### src/rtl/mgt_01_mul_ip.sv
// Four-stage pipelined 32x32 multiplier returning the low or high product half (MUL/MULH/MULHSU/MULHU).
// Latency: 4 enabled clock edges from operand sampling to result_o; one new operation per enabled cycle.
// Backpressure: none; clk_en_i = 0 freezes every stage, including result_o and in-flight data.
//
// Ports:
//   clk_i          rising-edge clock
//   rst_i          asynchronous active-high reset; clears all stages and overrides clk_en_i
//   clk_en_i       pipeline enable (0 = stall)
//   multiplicand_i rs1 operand
//   multiplier_i   rs2 operand
//   ops_i          0 = MUL, 1 = MULH, 2 = MULHSU, 3 = MULHU
//   result_o       selected 32-bit product half, registered
// Optional build macro MGT_MUL_VALID_EN adds valid_i / valid_o, a 4-deep valid
// shift register that is stalled and reset together with the datapath.

module mgt_01_mul_ip #(
    parameter int DATA_W  = 32,
    parameter int LATENCY = 4
) (
    input  logic              clk_i,
    input  logic              rst_i,
    input  logic              clk_en_i,
    input  logic [DATA_W-1:0] multiplicand_i,
    input  logic [DATA_W-1:0] multiplier_i,
    input  logic [1:0]        ops_i,
`ifdef MGT_MUL_VALID_EN
    input  logic              valid_i,
    output logic              valid_o,
`endif
    output logic [DATA_W-1:0] result_o
);

    localparam logic [1:0] MUL_    = 2'd0;
    localparam logic [1:0] MULH_   = 2'd1;
    localparam logic [1:0] MULHSU_ = 2'd2;
    localparam logic [1:0] MULHU_  = 2'd3;

    // The partial-product split below is hard-wired for 32-bit operands.
    if (DATA_W != 32 || LATENCY != 4) begin : g_bad_params
        $error("mgt_01_mul_ip supports only DATA_W=32, LATENCY=4");
    end

    // ---------------- operand extension to 33 bits ----------------
    // The multiplicand is unsigned only for MULHU; the multiplier is signed
    // only for MUL and MULH. The low half of MUL is signedness-independent.
    logic a_sign;
    logic b_sign;
    assign a_sign = (ops_i != MULHU_) & multiplicand_i[31];
    assign b_sign = ((ops_i == MUL_) | (ops_i == MULH_)) & multiplier_i[31];

    // ---------------- stage 1: extended operands ----------------
    logic signed [32:0] a1;
    logic signed [32:0] b1;
    logic [1:0]         op1;

    always_ff @(posedge clk_i or posedge rst_i) begin
        if (rst_i) begin
            a1  <= '0;
            b1  <= '0;
            op1 <= MUL_;
        end else if (clk_en_i) begin
            a1  <= {a_sign, multiplicand_i};
            b1  <= {b_sign, multiplier_i};
            op1 <= ops_i;
        end
    end

    // ---------------- stage 2: two 33x17 signed partial products ----------------
    // Multiplier = b_hi * 2^16 + b_lo, with b_hi = b1[32:16] signed and
    // b_lo = b1[15:0] unsigned (zero-extended to keep it non-negative).
    // Operands are widened to 50 bits so each product is exact.
    logic signed [49:0] a_x50;
    logic signed [49:0] bh_x50;
    logic signed [49:0] bl_x50;
    assign a_x50  = {{17{a1[32]}}, a1};
    assign bh_x50 = {{33{b1[32]}}, b1[32:16]};
    assign bl_x50 = {34'd0, b1[15:0]};

    logic signed [49:0] pp_hi2;
    logic signed [49:0] pp_lo2;
    logic [1:0]         op2;

    always_ff @(posedge clk_i or posedge rst_i) begin
        if (rst_i) begin
            pp_hi2 <= '0;
            pp_lo2 <= '0;
            op2    <= MUL_;
        end else if (clk_en_i) begin
            pp_hi2 <= a_x50 * bh_x50;
            pp_lo2 <= a_x50 * bl_x50;
            op2    <= op1;
        end
    end

    // ---------------- stage 3: align and sum into 66-bit product ----------------
    logic signed [65:0] prod_sum;
    assign prod_sum = {pp_hi2, 16'd0} + {{16{pp_lo2[49]}}, pp_lo2};

    logic signed [65:0] prod3;
    logic [1:0]         op3;

    always_ff @(posedge clk_i or posedge rst_i) begin
        if (rst_i) begin
            prod3 <= '0;
            op3   <= MUL_;
        end else if (clk_en_i) begin
            prod3 <= prod_sum;
            op3   <= op2;
        end
    end

    // Bits 65:64 only carry the sign extension of a 33x33 product.
    logic prod_top_unused;
    assign prod_top_unused = ^prod3[65:64];

    // ---------------- stage 4: half select ----------------
    always_ff @(posedge clk_i or posedge rst_i) begin
        if (rst_i) begin
            result_o <= '0;
        end else if (clk_en_i) begin
            result_o <= (op3 == MUL_) ? prod3[31:0] : prod3[63:32];
        end
    end

`ifdef MGT_MUL_VALID_EN
    // Valid marker travelling alongside the data, same stall/reset behaviour.
    logic [LATENCY-1:0] vld_sr;

    always_ff @(posedge clk_i or posedge rst_i) begin
        if (rst_i) begin
            vld_sr <= '0;
        end else if (clk_en_i) begin
            vld_sr <= {vld_sr[LATENCY-2:0], valid_i};
        end
    end

    assign valid_o = vld_sr[LATENCY-1];
`endif

endmodule

### config.mk
export PLATFORM = asap7
export DESIGN_NAME = mgt_01_mul_ip
export DESIGN_NICKNAME = d
export VERILOG_FILES = /design/src/rtl/mgt_01_mul_ip.sv
export SDC_FILE = /design/constraint.sdc
export NUM_CORES = 2
export LEC_CHECK = 0
export ABC_AREA = 1
export BUFFER_PORTS_ARGS = -buffer_cell BUFx2_ASAP7_75t_R
export CAP_MARGIN = 10
export CORE_AREA = 0.5 0.5 34.4 34.6
export CORNER = TC
export CTS_CLUSTER_SIZE = 28
export DETAILED_ROUTE_END_ITERATION = 8
export DIE_AREA = 0 0 34.9 35.1
export PLACE_DENSITY = 0.83
export RECOVER_POWER = 50
export SLEW_MARGIN = 10
export SYNTH_ARGS = -nofsm -noshare
export SYNTH_HDL_FRONTEND = slang
export SYNTH_SLANG_ARGS = --single-unit
### constraint.sdc
# times in ps, capacitances in fF
create_clock -name clk_i -period 960 [get_ports clk_i]
set_input_delay 144 -clock clk_i [delete_from_list [all_inputs] [get_ports clk_i]]
set_output_delay 144 -clock clk_i [all_outputs]
set_load 2 [all_outputs]
## Word-level counts from Yosys, hierarchy flattened

Index checks and enable logic that the tools add are counted.
Widths: inputs -> output; s select.

| operators by class | value |
|---|---|
| reduce and logical (&&, ||, !) cells | 2 |
| multiplexer cells | 1 |
| $add $sub $neg | 1 |
| equality and inequality tests | 2 |
| multipliers | 2 |
| bitwise operators | 3 |

Operators by type and width:

| kind | count |
|---|---|
| $add 64x64->64 | 1 |
| $mul 33x17->50 | 1 |
| $mul 33x17->48 | 1 |
| $mux 32 | 1 |
| $logic_not 2->1 | 2 |
| $and 1x1->1 | 2 |
| $eq 2x1->1 const B | 1 |
| $ne 2x2->1 const B | 1 |
| $or 1x1->1 | 1 |

| word-level totals | value |
|---|---|
| logic and storage cells | 20 |
| output and inout port bits | 32 |
| flip-flop bits (word level) | 266 |
| bits of input ports | 69 |

## Logic depth before layout (Yosys ltp)

| depth | value |
|---|---|
| word-level depth | 3 |
| depth in mapped cells | 28 |
| gate-level depth less buffers | 26 |

## Least setup slack after synthesis

OpenSTA, ideal clock, no wires.

| path | value |
|---|---|
| path kind | register -> register |
| start | register a1[32] |
| end | register pp_lo2[49] |
| path slack | 55.5 ps |
| path buffers | 2 |
| data required time | 931.7 ps |
| data arrival time | 876.2 ps |
| stages on the path, launching flop included | 24 |
| cell sequence | DFFASRHQNx1 -> BUFx2 -> BUFx2 -> NOR2x1 -> AND2x2 -> OR3x1 -> INVx1 -> AO21x1 -> FAx1 -> INVx1 -> FAx1 -> INVx1 -> FAx1 -> INVx1 -> FAx1 -> XOR2x2 -> AND2x2 -> AND2x2 -> AO21x1 -> AO221x1 -> NOR2x1 -> AND2x2 -> OAI21x1 -> OAI21x1 |

| on the way | value |
|---|---|
| longest elaborated chain between the ends | 1 |

RTL lines:

| element | RTL line | text |
|---|---|---|
| from (decl) | 52 | `logic signed [32:0] a1;` |
| from (signal assigned) | 62 | `a1 <= {a_sign, multiplicand_i};` |
| $mul 33x17->50 | 90 | `pp_lo2 <= a_x50 * bl_x50;` |
| to (signal assigned) | 90 |  |
| to (decl) | 80 | `logic signed [49:0] pp_lo2;` |

No other way between the ends.
A chain may end at the register's enable or synchronous reset.

## Worst setup path in the final report

| path | value |
|---|---|
| start | register a1[3] |
| end | register pp_lo2[40] |

Same word-level chain as after synthesis.

==> results_dict.tcl <==
set metrics [dict create \
    drive_gt1_share_pct 17.47 \
    fin_area_um2 771.3 \
    grt_pass1_wl_um 25460 \
    ctsResizeCount 0 \
    die_area_um2 1225 \
    synth.distinct_cells 40 \
    maxSlewHeadroom_pct -130.2 \
    syn_avg_cell_area_um2 0.1097 \
    failed_checks "capacitance limit, slew limit" \
    grt_pass1_vias 49480 \
    synth_area_leaders "FAx1 (27%), NOR2x1 (16%), DFFASRHQNx1 (14%)" \
    ant_nets 0 \
    clk_latency_ps 99 \
    nFillCells 5719 \
    cp-end-kind "flip-flop" \
    via_count 50560 \
    crit_arrival_ps 988 \
    max_freq_ghz 1.079 \
    ys_ff_latch 266 \
    hp-class "flip-flop to flip-flop" \
    initial_core_util_pct 64.40 \
    dp_hpwl_um 13320 \
    cts_sinks 266 \
    clk_path_buf_depth 3 \
    ys_warn_count 1 \
    root_buffer "BUFx8" \
    finClkSkew_ps 12.95 \
    cts_buffers 18 \
    viasPerCell 6.920 \
    status "finished, violations left" \
    rsz0062_at_grt "no" \
    syn2layout_area_growth_pct 3.972 \
    hold_viol_final 0 \
    gp_congestion 0.6456 \
    multiInputGateArea_um2 531.1 \
    cp_max_fo 32 \
    grt_max_degree 109 \
    worstPathRequired_ps 1020 \
    synth_commonest_cells "INVx1 (1,950), NOR2x1 (1,383), FAx1 (972), AO21x1 (407), XOR2x2 (402)" \
    post-route-util_pct 66.96 \
    io_pins 101 \
    synth-seq-area-share_pct 13.59 \
    yosysMostFrequentCell "INVx1" \
    core_area_um2 1152 \
    fin_crit_ps 927.2 \
    grt_overflow 0 \
    cts_tree "built" \
    wire_per_inst_um 2.165 \
    first_pass_iters 4 \
    drtIter0Drc 1440 \
    synthFlopType "DFFASRHQNx1" \
    postCtsHoldBufs 0 \
    clkSlewWorstSetupHoldPaths_ps 18 \
    worst_setup_path_start_kind "flip-flop" \
    die_h_um 35.10 \
    io_buffers 100 \
    synth_area_um2 741.8 \
    fin_nets 8020 \
    finalSetupViolations 0 \
    htreeDepth 1 \
    register_area_um2 100.8 \
    async_reset_ff_share_pct 100.0 \
    synth.top_cell.area_share_pct 26.75 \
    drcViolationCount 0 \
    synth_area_leader_cell "FAx1" \
    n_antenna_cell 0 \
    wl_um 15820 \
    worstSetupPathType "flip-flop to flip-flop" \
    slew_viol_final 323 \
    placed_area_um2 763.6 \
    drv_cap 2 \
    period_share_pct 96.58 \
    die_w_um 34.90 \
    rows 126 \
    worst_pin_slew_ps 736.5 \
    fin_tns_setup_ps 0 \
    synth_cells 6764 \
    grt_util_all_layers_pct 16.15 \
    postCtsSetupRepairBufs 0 \
]
==> cell usage in the layout, fill, tap and decap left out, types with 37 or more instances in the layout <==
| master | count |
|---|---|
| AND2x2 | 387 |
| AO21x1 | 407 |
| AOI21x1 | 145 |
| BUFx2 | 104 |
| BUFx3 | 99 |
| BUFx6f | 53 |
| DFFASRHQNx1 | 266 |
| FAx1 | 972 |
| INVx1 | 1950 |
| NAND2x1 | 128 |
| NOR2x1 | 1383 |
| OA21x2 | 37 |
| OAI21x1 | 97 |
| OAI22x1 | 37 |
| TIEHIx1 | 266 |
| XNOR2x2 | 57 |
| XOR2x2 | 402 |
==> layer usage <==
| layer | global-route usage (%) | routed length (um) |
|---|---|---|
| M2 | 36.37 | 4358 |
| M3 | 34.37 | 8198 |
| M4 | 5.846 | 2882 |
| M5 | 2.250 | 367 |
| M6 | 0 | 14 |
| M7 | 0 | 0 |
==> cells by family (layout without fill, tap and decap cells) <==
kind of cell             Yosys count  count (layout)  share of synthesized area, %
AND/OR/NAND/NOR                 1983            1983                         23.59
XOR/XNOR                         472             472                         10.23
other                              1             266                      0.005896
buffers and inverters           2282            2244                         14.81
adder cells (fa/ha/maj)          992             992                         27.10
flip-flops                       266             266                         13.59
AO/OA/AOI/OAI                    768             768                         10.67
==> final timing paths <==
kind                            slack [ps]          end      start  cells after the start
worst max-delay path                    33   pp_lo2[40]      a1[3]                     23
worst max register to register          33   pp_lo2[40]      a1[3]                     23
max in group asynchronous              406       b1[27]      rst_i                      3
min in group asynchronous              188  result_o[8]      rst_i                      2
worst min-delay path                    56    pp_lo2[5]  pp_lo2[5]                      1
worst min register to register          56    pp_lo2[5]  pp_lo2[5]                      1
==> cell type report <==
type | instances | area share [%]
multi-input cells | 4215 | 68.85
flip-flops and latches | 266 | 13.07
inverters | 1951 | 11.07
repair buffers | 261 | 3.257
tie cells | 266 | 1.508
well taps | 316 | 1.195
clock buffers | 22 | 0.7769
clock inverters | 10 | 0.2684
==> per-stage QoR <==
step,std cells,hold slack (ps),worst slack (ps)
2_1_floorplan,7029,53.71,55.50
3_3_place_gp,7275,55.59,67.62
3_5_place_dp,7275,56.24,61.85
4_1_cts,7307,55.72,58.35
5_1_grt,7307,56.87,8.845
6_report,7307,55.56,32.81
==> worst max-delay path: stages (launching register included) <==
cell and delay (ps):
DFFASRHQNx1 77, BUFx10 42, NOR2x1 40, FAx1 52, INVx1 20, FAx1 70, XOR2x2 50, FAx1 42
INVx1 21, FAx1 45, INVx1 21, FAx1 77, XOR2x2 46, AO21x1 29, AO21x1 28, INVx1 15
OAI21x1 13, AOI21x1 17, INVx1 11, AO21x1 30, AOI21x1 32, OAI21x1 19, XNOR2x1 26, OAI21x1 14
==> flip-flops by register name (all words and copies together), names as in the netlist <==
name / cells
op2: 2
result_o: 32
pp_hi2: 48
op1: 2
op3: 2
prod3: 64
pp_lo2: 50
a1: 33
b1: 33
Power is not shown: default switching activity piles up to over one toggle a cycle in this logic, so the estimate is an artifact.
